## src/rtl/symm_pkg.sv

```systemverilog
// symm_pkg: definitions shared by the symmetric-decorrelation stages.
//   DW        element width (signed fixed point, same format as W)
//   NROW/NCOL matrix dimensions
//   elem_t    one matrix element
//   wide_t    one-bit-wider intermediate for add/sub results
//   sat_dw    clamps a wide_t result into the elem_t range
//   state_t   update-stage FSM states
package symm_pkg;

    localparam int DW   = 26;
    localparam int NROW = 4;
    localparam int NCOL = 4;

    typedef logic signed [DW-1:0] elem_t;
    typedef logic signed [DW:0]   wide_t;

    localparam elem_t ELEM_MAX = {1'b0, {(DW-1){1'b1}}};
    localparam elem_t ELEM_MIN = {1'b1, {(DW-1){1'b0}}};

    typedef enum logic {ST_RUN, ST_REPORT} state_t;

    // The top two bits disagree exactly when the value does not fit in DW bits.
    function automatic elem_t sat_dw(input wide_t x);
        if (x[DW] != x[DW-1])
            return x[DW] ? ELEM_MIN : ELEM_MAX;
        return x[DW-1:0];
    endfunction

endpackage

```

## src/rtl/symm_upd_lane.sv

```systemverilog
// symm_upd_lane: one element of the W update, purely combinational.
//   a  in  row element of 1.5*W
//   p  in  row element of W*W'*W
//   w  in  row element of the previous W
//   n  out new element a - (p >>> 1), reduced to DW bits
//   d  out |n - w| as a DW+1 bit unsigned magnitude
// Build option: SYMM_UPD_SAT_EN clamps n on overflow; otherwise n wraps.
module symm_upd_lane
    import symm_pkg::*;
(
    input  logic signed [DW-1:0] a,
    input  logic signed [DW-1:0] p,
    input  logic signed [DW-1:0] w,
    output logic signed [DW-1:0] n,
    output logic        [DW:0]   d
);

    wide_t diff;

`ifdef SYMM_UPD_SAT_EN
    wide_t n_full;
    // Arithmetic shift floors, so -3 >>> 1 is -2.
    assign n_full = wide_t'(a) - wide_t'(p >>> 1);
    assign n      = sat_dw(n_full);
`else
    // Wrapping build: DW-bit arithmetic already yields the low DW bits.
    assign n      = a - (p >>> 1);
`endif

    // The delta is taken on the reduced n, so a wrapped/clamped result
    // shows up as a large change and blocks convergence.
    assign diff = wide_t'(n) - wide_t'(w);
    assign d    = diff[DW] ? -diff : diff;

endmodule

```

## src/rtl/symm_upd.sv

```systemverilog
// symm_upd: final update stage, W_new = 1.5*W - 0.5*(W*W'*W), one row per beat.
//   clk_upd, rst_upd            clock, synchronous active-high reset
//   in_valid/in_ready           input row handshake
//   ia0..3, ip0..3, iw0..3      rows of 1.5*W, W*W'*W, previous W
//   out_valid/out_ready         output row handshake
//   ow0..3, orow                new W row and its row index
//   done, converged             one-cycle end-of-matrix report; converged
//                               is set when max |W_new - W_old| <= TOL
// Build option: SYMM_UPD_SAT_EN selects saturation instead of wrap.
module symm_upd
    import symm_pkg::*;
#(
    parameter logic signed [DW-1:0] TOL = 26'sd16
)(
    input  logic                 clk_upd,
    input  logic                 rst_upd,
    input  logic                 in_valid,
    output logic                 in_ready,
    input  logic signed [DW-1:0] ia0,
    input  logic signed [DW-1:0] ia1,
    input  logic signed [DW-1:0] ia2,
    input  logic signed [DW-1:0] ia3,
    input  logic signed [DW-1:0] ip0,
    input  logic signed [DW-1:0] ip1,
    input  logic signed [DW-1:0] ip2,
    input  logic signed [DW-1:0] ip3,
    input  logic signed [DW-1:0] iw0,
    input  logic signed [DW-1:0] iw1,
    input  logic signed [DW-1:0] iw2,
    input  logic signed [DW-1:0] iw3,
    output logic                 out_valid,
    input  logic                 out_ready,
    output logic signed [DW-1:0] ow0,
    output logic signed [DW-1:0] ow1,
    output logic signed [DW-1:0] ow2,
    output logic signed [DW-1:0] ow3,
    output logic [1:0]           orow,
    output logic                 done,
    output logic                 converged
);

    logic [NCOL-1:0][DW-1:0] a_v, p_v, w_v, n_v, ow_q;
    logic [NCOL-1:0][DW:0]   d_v;
    logic [DW:0]             row_dmax, max_d;
    logic [1:0]              row;
    logic                    in_fire, out_fire, last_out;
    state_t                  state, state_nx;

    assign a_v = {ia3, ia2, ia1, ia0};
    assign p_v = {ip3, ip2, ip1, ip0};
    assign w_v = {iw3, iw2, iw1, iw0};

    for (genvar i = 0; i < NCOL; i++) begin : g_lane
        symm_upd_lane u_lane (
            .a (a_v[i]),
            .p (p_v[i]),
            .w (w_v[i]),
            .n (n_v[i]),
            .d (d_v[i])
        );
    end

    always_comb begin
        row_dmax = '0;
        for (int i = 0; i < NCOL; i++)
            if (d_v[i] > row_dmax) row_dmax = d_v[i];
    end

    assign in_ready = (state == ST_RUN) && (!out_valid || out_ready);
    assign in_fire  = in_valid && in_ready;
    assign out_fire = out_valid && out_ready;
    assign last_out = out_fire && (orow == 2'd3);

    assign ow0 = ow_q[0];
    assign ow1 = ow_q[1];
    assign ow2 = ow_q[2];
    assign ow3 = ow_q[3];

    always_ff @(posedge clk_upd) begin
        if (rst_upd) state <= ST_RUN;
        else         state <= state_nx;
    end

    always_comb begin
        state_nx = state;
        case (state)
            ST_RUN:    if (last_out) state_nx = ST_REPORT;
            ST_REPORT: state_nx = ST_RUN;
            default:   state_nx = ST_RUN;
        endcase
    end

    always_ff @(posedge clk_upd) begin
        if (rst_upd) begin
            ow_q      <= '0;
            orow      <= '0;
            out_valid <= 1'b0;
            row       <= '0;
            max_d     <= '0;
            done      <= 1'b0;
            converged <= 1'b0;
        end else begin
            // max_d already holds row 3 when its output handshake happens.
            done      <= last_out;
            converged <= last_out && (max_d <= {1'b0, TOL});
            if (in_fire) begin
                ow_q      <= n_v;
                orow      <= row;
                row       <= row + 2'd1;
                out_valid <= 1'b1;
                // Row 0 of the next matrix can be accepted on the same edge
                // as the row-3 output handshake, so it restarts the max
                // instead of folding into the previous matrix.
                if (row == 2'd0 || row_dmax > max_d)
                    max_d <= row_dmax;
            end else begin
                if (out_fire)
                    out_valid <= 1'b0;
                if (state == ST_REPORT && row == 2'd0)
                    max_d <= '0;
            end
        end
    end

endmodule

```

## config.mk

```make
export PLATFORM = ihp-sg13g2
export DESIGN_NAME = symm_upd
export DESIGN_NICKNAME = d
export VERILOG_FILES = /design/src/rtl/symm_pkg.sv /design/src/rtl/symm_upd_lane.sv /design/src/rtl/symm_upd.sv
export SDC_FILE = /design/constraint.sdc
export NUM_CORES = 1
export LEC_CHECK = 0
export ABC_AREA = 1
export BUFFER_PORTS_ARGS = -buffer_cell sg13g2_buf_2
export CORE_UTILIZATION = 54
export CTS_BUF_LIST = sg13g2_buf_4
export DETAILED_ROUTE_END_ITERATION = 10
export PLACE_DENSITY = 0.81
export SLEW_MARGIN = 0
export SYNTH_ARGS = -nofsm -noshare
export SYNTH_HDL_FRONTEND = slang
export SYNTH_SLANG_ARGS = --single-unit
```

## constraint.sdc

```tcl
create_clock -name clk_upd -period 8.2 [get_ports clk_upd]
set_input_delay 1.64 -clock clk_upd [delete_from_list [all_inputs] [get_ports clk_upd]]
set_output_delay 1.64 -clock clk_upd [all_outputs]
set_load 0.01 [all_outputs]
```

==> After elaboration in Yosys (flattened, before gate mapping) <==
Cells that the tools add are included.
{ "op_classes": {"n_addsub": 13, "n_lt_le_gt_ge": 6, "eq_ne": 2, "muxes": 15, "n_bitwise": 1, "n_reduce_logical": 13} }
{ "op_table": {"columns": ["cell", "n"], "rows": [
  ["27-bit 2-to-1 mux", 11],
  ["27-bit > comparator", 4],
  ["27-bit negator", 4],
  ["26-bit by 26-bit subtractor with 27-bit output", 4],
  ["26-bit by 25-bit subtractor with 26-bit output", 4],
  ["27-bit by 1-bit > comparator with 1-bit output (second input constant)", 1],
  ["27-bit by 5-bit <= comparator with 1-bit output (second input constant)", 1],
  ["1-bit logical AND", 6],
  ["2-bit nonzero test", 2],
  ["1-bit 2-to-1 mux", 3],
  ["2-bit by 1-bit adder with 2-bit output (second input constant)", 1],
  ["2-bit equality test (second input constant)", 1],
  ["2-bit logical NOT", 1],
  ["1-bit logical OR", 2],
  ["2-bit by 1-bit inequality test with 1-bit output (second input constant)", 1],
  ["1-bit one-hot mux with 2 select lines", 1],
  ["2-bit AND reduction", 1],
  ["1-bit logical NOT", 1],
  ["1-bit inverter", 1]
]} }
{ "totals": {"ff_bits": 139, "word_cells": 61} }

==> Depth between registers and ports, before layout <==
Gate-level depths: netlist of run 1.
{ "depth": {"depth_word": 16, "ltp_mapped": 122} }

==> Hierarchy <==
Synthesis of run 1 repeated with hierarchy kept, for this count alone.
{ "unflattened": {"hier_cells": 3485, "hier_area_um2": 37111.3} }
{ "modules_own_cells": {"columns": ["module", "instances", "cells_per_inst", "area_each_um2"], "rows": [
  ["symm_upd_lane", 4, 522, 4896.8],
  ["symm_upd", 1, 1397, 17524.3]
]} }

==> Worst setup path before layout of run 1 <==
Ideal clock, no wire load.
{ "synth_timing": {"kind": "input-to-reg", "start": "input port ia1[1]", "end": "register max_d[10]", "setup_time_ns": 0.118, "t_arrival_ns": 8.700, "required_time_ns": 8.082, "setup_slack_ns": -0.618, "path_stages": 93, "path_buffers": 16, "cell_sequence": "inv_2 nand2_2 a21oi_2 nand2_1 and2_1 xnor2_1 or2_1 buf_4 nand3_1 nand3_1 nand2_2 nand3_1 nand2_1 nand3_1 nand2_2 nand3_1 nand2_2 nand3_1 [... 57 more ...] buf_16 buf_8 nand2_1 o21ai_1 inv_1 a22oi_1 nand3_1 nand2b_2 nor3_1 a21oi_1 nand2_2 nand2_2 buf_8 nand2_2 buf_8 buf_16 nand2_2 nor2b_2"} }
{ "synth_between": {"elab_chain_len": 14, "elab_cells_between_ends": 16, "classes_between": "add/sub (3); order compare (4); eq/ne (1); mux (6); reduce/logical (2)"} }
{ "synth_lines": {"columns": ["element", "line_no", "text"], "rows": [
  ["start: declaration", "symm_upd.sv:20", "input logic signed [DW-1:0] ia1,"],
  ["26-bit by 25-bit subtractor with 26-bit output (*)", "symm_upd_lane.sv:27", "assign n = a - (p >>> 1);"],
  ["26-bit by 26-bit subtractor with 27-bit output (*)", "symm_upd_lane.sv:32", "assign diff = wide_t'(n) - wide_t'(w);"],
  ["27-bit negator", "symm_upd_lane.sv:33", "assign d = diff[DW] ? -diff : diff;"],
  ["27-bit 2-to-1 mux (*)", "symm_upd_lane.sv:33", null],
  ["27-bit > comparator", "symm_upd.sv:66", "if (d_v[i] > row_dmax) row_dmax = d_v[i];"],
  ["27-bit 2-to-1 mux (*)", "symm_upd.sv:66", null],
  ["27-bit > comparator", "symm_upd.sv:66", null],
  ["27-bit 2-to-1 mux (*)", "symm_upd.sv:66", null],
  ["27-bit > comparator", "symm_upd.sv:66", null],
  ["27-bit 2-to-1 mux (*)", "symm_upd.sv:66", null],
  ["27-bit > comparator", "symm_upd.sv:114", "if (row == 2'd0 || row_dmax > max_d)"],
  ["1-bit logical OR", "symm_upd.sv:114", null],
  ["2-bit by 1-bit inequality test with 1-bit output (no line)", null, null],
  ["2-bit AND reduction (no line)", null, null],
  ["end signal: assignment", "symm_upd.sv:115", "max_d <= row_dmax;"],
  ["end: declaration", "symm_upd.sv:44", "logic [DW:0] row_dmax, max_d;"]
]} }
Mark *: on every way between the ends. The rest lies on a longest branch, timed or not. The select of a mux whose other input is x is not followed.
A chain may end at the register's enable or synchronous reset.

==> Worst setup path in the final report of run 1 <==
{ "layout_timing": {"start": "input port ip1[3]", "end": "register max_d[8]"} }
{ "layout_between": {"elab_chain_len": 14, "elab_cells_between_ends": 16, "classes_between": "add/sub (3); order compare (4); eq/ne (1); mux (6); reduce/logical (2)"} }
{ "layout_lines": {"columns": ["element", "line_no", "text"], "rows": [
  ["start: declaration", "symm_upd.sv:24", "input logic signed [DW-1:0] ip1,"],
  ["26-bit by 25-bit subtractor with 26-bit output (*)", "symm_upd_lane.sv:27", null],
  ["26-bit by 26-bit subtractor with 27-bit output (*)", "symm_upd_lane.sv:32", null],
  ["27-bit negator", "symm_upd_lane.sv:33", null],
  ["27-bit 2-to-1 mux (*)", "symm_upd_lane.sv:33", null],
  ["27-bit > comparator", "symm_upd.sv:66", null],
  ["27-bit 2-to-1 mux (*)", "symm_upd.sv:66", null],
  ["27-bit > comparator", "symm_upd.sv:66", null],
  ["27-bit 2-to-1 mux (*)", "symm_upd.sv:66", null],
  ["27-bit > comparator", "symm_upd.sv:66", null],
  ["27-bit 2-to-1 mux (*)", "symm_upd.sv:66", null],
  ["27-bit > comparator", "symm_upd.sv:114", null],
  ["1-bit logical OR", "symm_upd.sv:114", null],
  ["2-bit by 1-bit inequality test with 1-bit output (no line)", null, null],
  ["2-bit AND reduction (no line)", null, null]
]} }
Marked as above.

==> flow_summary_export.csv, run 1 <==
group,metric,value,unit
final_layout,design_area,0.04889,mm^2
worst_setup_path,crit_top_cell,"nand2_2",
worst_setup_path,rr_worst_depth,13,
floorplanning,ios,426,
flow_run,max_cap_viol_count,0,
sta,hold_viol,0,
routing,dr.first_iter.drc_count,1902,
sta,min_period,10.12,ns
worst_hold_path,holdPathEnd,"state",
logic_synthesis,synth_ff_type,"dfrbpq_1",
logic_synthesis,syn_area,0.03347,mm^2
sta,tightest_slew,0.4679,ns
clock_tree,root_buffer,"buf_4",
sta,finClkSkew,0.01215,ns
sta,period_share,1.234,
routing,post-route-drc-count,0,
routing,vias_per_cell,5.243,
global_routing,overflow,0,
floorplanning,coreArea,0.06109,mm^2
worst_setup_path,critPathSlowestCell,"nand4_1",
sta,finalWorstSetupSlack,-1.919,ns
routing,final_antenna_net_count,0,
final_layout,syn2layout_area_growth,46.05,%
logic_synthesis,yosysWarnings,1,
routing,vias,26260,
clock_tree,clk_latency,0.40,ns
final_layout,drive_above_1_share,0.1510,
routing,highest_layer,"Metal5",
global_routing,antenna_found_initial,0,
worst_setup_path,startpoint_type,"primary input",
worst_hold_path,hold_path_class,"register to register",
floorplanning,std_cell_rows,65,
logic_synthesis,synth_area_leaders,"dfrbpq_1 (20%), nand2_1 (15%), xnor2_1 (10%)",
sta,final_max_slew_viol_count,0,
worst_setup_path,critical_path_class,"primary input to register",
worst_setup_path,r2r_start,"out_valid",
placement,placedInstanceArea,0.04564,mm^2
sta,clock.fmax,0.09882,GHz
sta,rsz0062_at_grt,"true",
clock_tree,clk_path_buf_depth,3,
placement,io_buffers,421,
worst_setup_path,arrival,10.39,ns
routing,metal4_length,10970,um
global_routing,grt_first_pass_wirelength,149300,um
routing,firstDrtPassIters,5,
final_layout,fillers,2764,
clock_tree,cts_hold_buf,0,
logic_synthesis,synthCells,3120,
worst_setup_path,max_stage_delay,0.23,ns
run_status,violations,"max-fanout violations, negative setup slack",
logic_synthesis,synth_seq_cells,138,
worst_setup_path,critPathMaxFanout,8,
run_status,status,"finished, violations left",
worst_setup_path,r2r-end,"ow1[1]",
placement,dp_cells,4745,
logic_synthesis,synth.avg_cell_area,10.73,um^2
floorplanning,initial_utilization,0.5479,
sta,setup_tns,-49.44,ns
floorplanning,fp.dieH,284.0,um
logic_synthesis,synth_top_cell_by_area,"dfrbpq_1",
floorplanning,die-area,0.08064,mm^2
placement,globalplace.congestion,0.5817,
global_routing,grt_usage,0.1519,
clock_tree,cts_sinks,138,
sta,drv_fanout,1,
routing,metal2Wirelength,49950,um
routing,dr_wl_metal3,38550,um
clock_tree,path_clk_slew,0.04,ns
routing,totalWireLength,99640,um
worst_hold_path,holdPathStages,1,
floorplanning,nWellTaps,0,
logic_synthesis,yosysMostFrequentCell,"nand2_1",
global_routing,grt_pass1_vias,24290,
clock_tree,cts_buffers,49,
global_routing,grt_max_degree,17,
sta,relSlewSlack,0.8134,
sta,setup_violations,26,
clock_tree,h-tree-depth,5,
logic_synthesis,synth_common_cells,"nand2_1 (673), inv_1 (388), nor2_1 (333), o21ai_1 (239), xnor2_1 (239)",
worst_setup_path,r2r_setup_slack,5.58,ns
final_layout,stdcell_count,5008,
final_layout,antenna_cells,0,
worst_setup_path,critPathRequiredTime,8.47,ns
final_layout,nets,5316,
logic_synthesis,yosys.area.top_type_share,0.2020,
logic_synthesis,synth.distinct_cells,37,
clock_tree,cts_tree,"done",
worst_setup_path,cp-end-kind,"register",
worst_hold_path,min_from,"state",
floorplanning,die_width,284.0,um
logic_synthesis,ys_seq_area_frac,0.2020,
routing,wire_per_inst,19.90,um
placement,dp_hpwl,75370,um
-- sequential cells by signal, summed over array words and instances, names as in the netlist --
signal / count
out_valid: 1
done: 1
ow2: 26
ow3: 26
converged: 1
state: 1
ow0: 26
orow: 2
ow1: 26
row: 2
max_d: 26
-- cell type report --
cell class              instances  area, um^2  area share
tie cells                     138        1002     0.02049
clock buffers                  49       711.2     0.01455
flip-flops and latches        138        6760      0.1383
multi-input cells            2497       23580      0.4823
repair buffers               1781       14590      0.2983
inverters                     395        2195     0.04491
clock inverters                10       54.43    0.001113
-- through the flow --
step / hold WS, ns / util / worst slack (ns)
floorplan: 0.2514 / - / -0.5810
global placement: 0.2662 / 0.7468 / -1.158
detailed placement: 0.2722 / 0.7470 / -1.608
CTS: 0.2847 / 0.7901 / -0.9820
global route: 0.3040 / 0.8003 / -2.492
finish: 0.2894 / 0.8003 / -1.919
-- logic make-up after synthesis --
family	Yosys count	synth area share
and+or+nand+nor	1647	0.4050
DFF	138	0.2020
AOI/OAI and AO/OA	525	0.1470
buffers and inverters	484	0.1048
xor gates and xnor gates	325	0.1409
other	1	0.0002168
-- metal layers --
layer   global-route usage  up-vias
Metal1                   -    13510
Metal2              0.3829    11250
Metal3              0.2234     1479
Metal4             0.01969       23
Metal5                   0        -
-- worst max path at each step --
stage	from	endpoint	slack (ns)	cells after the start
finish	ip1[3]	max_d[8]	-1.92	101
global route	ip1[3]	max_d[3]	-2.49	106
floorplan	ia1[0]	max_d[10]	-0.58	91
detailed placement	ia1[1]	max_d[15]	-1.61	90
global placement	ia1[1]	max_d[18]	-1.16	92
CTS	ia1[0]	max_d[7]	-0.98	98
-- cell usage in the layout, fill, tap and decap left out, types with 86 or more instances in the layout --
cell / count
buf_2: 447
buf_1: 1295
nor2_1: 318
nand2_2: 113
nor2b_1: 115
nand2b_1: 150
dfrbpq_1: 138
tiehi: 138
xor2_1: 86
nand3_1: 158
nand2_1: 627
xnor2_1: 239
a21oi_1: 222
inv_1: 394
o21ai_1: 239
-- worst max-delay path: cells and delay by family --
kind,cells,cell delay (ns)
AO/OA/AOI/OAI,7,0.68
XOR/XNOR,3,0.40
buffers and inverters,19,1.83
AND/OR/NAND/NOR,72,5.86
-- repair_timing --
item                                    in CTS  in global routing
pin swaps                                   42                 75
endpoints found under the setup margin      26                 26
resized for setup                           60                 89
setup buffers                              188                 27
Power of run 1 is left out: the tool's default activity adds up to more than one toggle a clock period on the data nets, which glitch-free logic cannot reach.
==> run 2, diff against run 1 <==
ABC_AREA = default   (was 1)
CORE_UTILIZATION = 55   (was 54)
PLACE_DENSITY = 0.78   (was 0.81)
==> run 2 against run 1 <==
Against the previous run: the run still ends with max-fanout violations, negative setup slack unresolved; critical path depth is 44 lower; synthesized area is 68% higher; non-clock buffer count up 421; first-iteration DRC count increased by 52%; core utilization decreased by 11 points; critical path type unchanged; critical endpoint is now max_d[17]; largest cell class unchanged; highest routed layer unchanged.
==> flow_summary_export.csv, run 2 <==
group,metric,value,unit
global_routing,overflow,0,
logic_synthesis,synth.distinct_cells,42,
pwr,peakVddDrop,9.561,mV
logic_synthesis,synth_seq_cells,138,
final_layout,antenna_cells,0,
worst_setup_path,cp_top_family,"compound AO/OA/AOI/OAI gates",
logic_synthesis,synth_area_leaders,"dfrbpq_1 (12%), xnor2_1 (7.5%), nor2_1 (7.4%)",
routing,vias,40910,
placement,io_buffers,421,
final_layout,nets,7169,
final_layout,multiInputGateArea,0.04174,mm^2
worst_hold_path,hold_path_class,"register to register",
sta,relSlewSlack,0.8110,
logic_synthesis,synth_ff_type,"dfrbpq_1",
clock_tree,root_buffer,"buf_4",
routing,vias_per_cell,5.962,
logic_synthesis,yosys.area.top_type_share,0.1203,
floorplanning,die-area,0.1257,mm^2
clock_tree,path_clk_slew,0.04,ns
worst_setup_path,critical_path_class,"primary input to register",
routing,firstDrtPassIters,5,
global_routing,grt_usage,0.1494,
logic_synthesis,synthCells,5197,
sta,clock.fmax,0.1114,GHz
worst_setup_path,arrival,9.31,ns
logic_synthesis,synth_top_cell_by_area,"dfrbpq_1",
pwr,p_leak,2349,nW
final_layout,final_cell_mix,"buf_1 (1582), nor2_1 (568), buf_2 (555)",
clock_tree,cts_hold_buf,0,
worst_setup_path,critPathMaxFanout,8,
final_layout,seq_area,0.006760,mm^2
final_layout,stdcell_count,6861,
placement,detailedPlace.worstSlack,-1.252,ns
worst_setup_path,critPathSlowestCell,"a221oi_1",
placement,placedInstanceArea,0.06715,mm^2
run_status,status,"finished, violations left",
sta,drv_fanout,1,
final_layout,syn2layout_area_growth,24.04,%
sta,finClkSkew,0.02613,ns
sta,final_max_slew_viol_count,0,
clock_tree,cts_sinks,138,
placement,globalplace.congestion,0.5754,
final_layout,final_common_cell,"buf_1",
placement,dp_hpwl,126000,um
global_routing,grt_first_pass_wirelength,232800,um
floorplanning,ios,426,
worst_setup_path,max_stage_delay,0.24,ns
placement,dp_cells,6677,
clock_tree,h-tree-depth,5,
pwr,swShare,0.4649,
global_routing,antenna_found_initial,0,
global_routing,grt_max_degree,17,
worst_setup_path,cp-end-kind,"register",
logic_synthesis,synth_common_cells,"nor2_1 (572), buf_1 (508), nand2_1 (435), o21ai_1 (434), a21oi_1 (387)",
floorplanning,die_width,354.6,um
routing,wire_per_inst,21.94,um
pwr,seqPwrFrac,0.112,
worst_setup_path,critPathRequiredTime,8.53,ns
pwr,powerDensity,137.4,mW/mm^2
routing,totalWireLength,150500,um
pwr,switchingPower,4.452,mW
final_layout,fillers,5438,
pwr,p_clk_frac,0.047,
floorplanning,coreArea,0.1014,mm^2
sta,min_period,8.973,ns
pwr,power_frac_comb,0.840,
floorplanning,nWellTaps,0,
sta,tightest_slew,0.4738,ns
clock_tree,clk_latency,0.48,ns
sta,setup_violations,26,
pwr,power.internal,5.121,mW
routing,post-route-drc-count,0,
sta,timing.hold.ws,0.2999,ns
routing,dr.first_iter.drc_count,2887,
sta,period_share,1.094,
final_layout,design_area,0.06968,mm^2
clock_tree,cts_buffers,49,
worst_setup_path,crit_top_cell,"a221oi_1",
floorplanning,std_cell_rows,84,
final_layout,drive_above_1_share,0.1130,
global_routing,grt_pass1_vias,37840,
pwr,power,9.575,mW
sta,finalWorstSetupSlack,-0.7733,ns
clock_tree,clk_path_buf_depth,3,
sta,hold_viol,0,
worst_setup_path,cp_num_buf_inv,16,
worst_setup_path,startpoint_type,"primary input",
clock_tree,cts_tree,"done",
logic_synthesis,yosysMostFrequentCell,"nor2_1",
sta,rsz0062_at_grt,"true",
logic_synthesis,yosysWarnings,1,
flow_run,max_cap_viol_count,0,
run_status,violations,"max-fanout violations, negative setup slack",
logic_synthesis,synth.avg_cell_area,10.81,um^2
logic_synthesis,syn_area,0.05618,mm^2
routing,final_antenna_net_count,0,
logic_synthesis,ys_seq_area_frac,0.1203,
floorplanning,fp.dieH,354.6,um
floorplanning,initial_utilization,0.5543,
[run 2: through the flow]
stage | TNS (ns) | utilization
4_1_cts | -8.942 | 0.6786
3_3_place_gp | -23.88 | 0.6625
5_1_grt | -28.61 | 0.6875
6_report | -19.09 | 0.6875
3_5_place_dp | -31.74 | 0.6625
2_1_floorplan | -16.80 | -
[run 2: power by group through the flow]
stage	Sequential, mW	Combinational (mW)	Clock (mW)
floorplan	1.07	5.28	0
global placement	1.08	7.02	0
detailed placement	1.09	7.21	0
CTS	1.07	7.59	0.455
global route	1.08	8.72	0.492
finish	1.08	8.05	0.452
[run 2: area by class of cell]
class	count	area share
multi-input cells	4083	0.5991
repair buffers	2202	0.2597
flip-flops and latches	138	0.09702
inverters	241	0.01890
tie cells	138	0.01437
clock buffers	49	0.01021
clock inverters	10	0.0007812
[run 2: metal layers]
layer,global-route usage,up-vias,wire length [um],part of all wire
Metal5,0,-,223,0.0015
Metal3,0.2336,1987,64470,0.43
Metal1,-,20750,-,-
Metal2,0.3691,18150,74020,0.49
Metal4,0.008335,27,11800,0.078
[run 2: cells by family after synthesis]
kind of cell | Yosys count | synth area share
AO/OA/AOI/OAI | 1170 | 0.2132
XOR/XNOR | 418 | 0.1080
buffers and inverters | 975 | 0.1418
flip-flops | 138 | 0.1203
multiplexers | 101 | 0.03346
other | 1 | 0.0001292
AND/OR/NAND/NOR | 2394 | 0.3831
[run 2: worst paths after layout]
| path | end | from | slack, ns | cells after the start |
|---|---|---|---|---|
| max | max_d[17] | ip1[9] | -0.77 | 57 |
| min | ow2[2] | ow2[2] | 0.30 | 2 |
| max reg2reg | ow0[7] | out_valid | 5.95 | 11 |
| min reg2reg | ow2[2] | ow2[2] | 0.30 | 2 |
[run 2: worst reg2reg max path, stage by stage, from the launching register on]
cell	delay, ns
dfrbpq_1	0.21
nand2b_1	0.06
nor2b_1	0.18
nand2_1	0.44
buf_1	0.30
buf_1	0.21
buf_1	0.15
buf_1	0.12
buf_1	0.17
nor2_1	0.16
a21oi_1	0.06
nor2_1	0.06
[run 2: repair_timing]
item | 4_1_cts | 5_1_grt
resized for setup | 53 | 63
setup buffers | 70 | 60
pin swaps | 81 | 98
endpoints found under the setup margin | 26 | 26
(Power assumes the default switching activity.)
==> run 3, diff against run 2 <==
BUFFER_PORTS_ARGS = -buffer_cell sg13g2_buf_4   (was -buffer_cell sg13g2_buf_2)
==> run 3 against run 2 <==
Against the previous run: register-to-register slack better by 0.11 ns; hold slack better by 0.0032 ns; design area up 2.2%; combinational power down 2%; clock skew about the same; routed wire length down 1.1%; the run still ends with max-fanout violations, negative setup slack unresolved; flip-flop and latch count unchanged; core utilization up 1.5 points; first-iteration DRC count down 5.2%; total power down 2.1%; clock power down 2%.
==> flow_summary_export.csv, run 3 (synthesis gave the netlist of run 2 again) <==
group,metric,value,unit
run_status,status,"finished, violations left",
run_status,violations,"max-fanout violations, negative setup slack",
final_layout,nets,7109,
floorplanning,nWellTaps,0,
worst_hold_path,hold_path_class,"register to register",
worst_setup_path,max_stage_delay,0.26,ns
sta,setup_violations,26,
floorplanning,initial_utilization,0.5543,
clock_tree,h-tree-depth,5,
worst_setup_path,critPathMaxFanout,8,
sta,relSlewSlack,0.8354,
pwr,swShare,0.4646,
sta,tightest_slew,0.4128,ns
worst_setup_path,critical_path_class,"primary input to register",
pwr,p_leak,2283,nW
global_routing,grt_pass1_vias,37880,
sta,hold_viol,0,
clock_tree,cts_tree,"done",
sta,final_max_slew_viol_count,0,
routing,vias_per_cell,5.916,
pwr,power.internal,5.018,mW
final_layout,fillers,5444,
clock_tree,path_clk_slew,0.04,ns
routing,wire_per_inst,21.88,um
sta,finClkSkew,0.02660,ns
clock_tree,cts_hold_buf,0,
worst_setup_path,cp-end-kind,"register",
placement,detailedPlace.worstSlack,-1.222,ns
placement,io_buffers,421,
sta,period_share,1.090,
global_routing,overflow,0,
routing,final_antenna_net_count,0,
floorplanning,coreArea,0.1014,mm^2
pwr,power_frac_comb,0.838,
routing,metal4_length,11130,um
global_routing,grt_usage,0.1506,
clock_tree,cts_sinks,138,
sta,finalWorstSetupSlack,-0.7399,ns
global_routing,grt_max_degree,17,
pwr,power,9.378,mW
routing,dr_wl_metal3,64080,um
final_layout,final_util,0.7026,
sta,rsz0062_at_grt,"true",
worst_setup_path,crit_top_cell,"a221oi_1",
pwr,seqPwrFrac,0.115,
worst_setup_path,critPathRequiredTime,8.53,ns
worst_setup_path,arrival,9.27,ns
floorplanning,die-area,0.1257,mm^2
worst_setup_path,critPathSlowestCell,"a221oi_1",
pwr,powerDensity,131.7,mW/mm^2
sta,clock.fmax,0.1119,GHz
sta,drv_fanout,1,
sta,min_period,8.940,ns
clock_tree,clk_latency,0.49,ns
floorplanning,fp.dieH,354.6,um
final_layout,syn2layout_area_growth,26.76,%
clock_tree,cts_buffers,49,
final_layout,final_common_cell,"buf_1",
pwr,switchingPower,4.357,mW
clock_tree,clk_path_buf_depth,3,
final_layout,seq_area,0.006760,mm^2
pwr,peakVddDrop,10.68,mV
sta,timing.hold.ws,0.3031,ns
final_layout,antenna_cells,0,
floorplanning,std_cell_rows,84,
global_routing,grt_first_pass_wirelength,234100,um
pwr,p_clk_frac,0.047,
routing,totalWireLength,148800,um
floorplanning,die_width,354.6,um
final_layout,multiInputGateArea,0.04159,mm^2
final_layout,drive_above_1_share,0.1100,
routing,metal2Wirelength,73330,um
placement,globalplace.congestion,0.5726,
routing,post-route-drc-count,0,
final_layout,final_cell_mix,"buf_1 (1520), nor2_1 (570), buf_4 (491)",
worst_setup_path,startpoint_type,"primary input",
routing,dr.first_iter.drc_count,2737,
clock_tree,root_buffer,"buf_4",
floorplanning,ios,426,
global_routing,antenna_found_initial,0,
placement,dp_hpwl,128200,um
routing,vias,40240,
routing,firstDrtPassIters,5,
flow_run,max_cap_viol_count,0,
## run 3: cell count changes in the layout (fill, tap and decap cells not counted), sizes merged
| cell | delta |
|---|---|
| buf | -60 |
## run 3: power by group through the flow
stage	logic [mW]	registers, mW	clock network (mW)
2_1_floorplan	5.28	1.07	0
3_3_place_gp	7.15	1.09	0
3_5_place_dp	7.36	1.09	0
4_1_cts	7.63	1.08	0.447
5_1_grt	8.52	1.09	0.480
6_report	7.86	1.08	0.441
## run 3: stage by stage
| step | TNS (ns) | std cells | area (um^2) |
|---|---|---|---|
| after CTS | -11.18 | 6785 | 71040 |
| final | -18.51 | 6801 | 71210 |
| after detailed placement | -30.87 | 6670 | 69500 |
| after global routing | -28.37 | 6801 | 71210 |
| after floorplan | -16.80 | 5334 | 57220 |
| after global placement | -25.91 | 6670 | 69500 |
## run 3: area by class of cell
class | count | area share
Clock buffer | 49 | 0.009988
Clock inverter | 10 | 0.0007644
Inverter | 241 | 0.01845
Multi-Input combinational cell | 4083 | 0.5841
Sequential cell | 138 | 0.09494
Tie cell | 138 | 0.01407
Timing Repair Buffer | 2142 | 0.2777
## run 3: timing repair
action	in CTS	in global routing
cloned	0	0
pin swaps	61	40
gates resized for setup	52	7
setup buffers	58	16
endpoints found under the setup margin	26	26
## run 3: final timing paths
| kind | start | cells after the start | to | slack, ns |
|---|---|---|---|---|
| worst max-delay path | ip0[2] | 56 | max_d[4] | -0.74 |
| worst min-delay path | state | 1 | state | 0.30 |
| worst max register to register | max_d[19] | 14 | max_d[4] | 6.06 |
| worst min register to register | state | 1 | state | 0.30 |
## run 3: critical path: cells and delay by family
kind,cells,cell delay [ns]
mux,3,0.50
compound gates,14,2.15
buf+inv,15,1.60
xor+xnor,3,0.41
simple gates,21,2.96
## run 3: per-layer routing
metal	vias to the layer above	share of wire	global-route usage
Metal5	-	0.0019	0.0007315
Metal4	19	0.075	0.009813
Metal3	1831	0.43	0.2341
Metal2	17750	0.49	0.3719
Metal1	20630	-	-
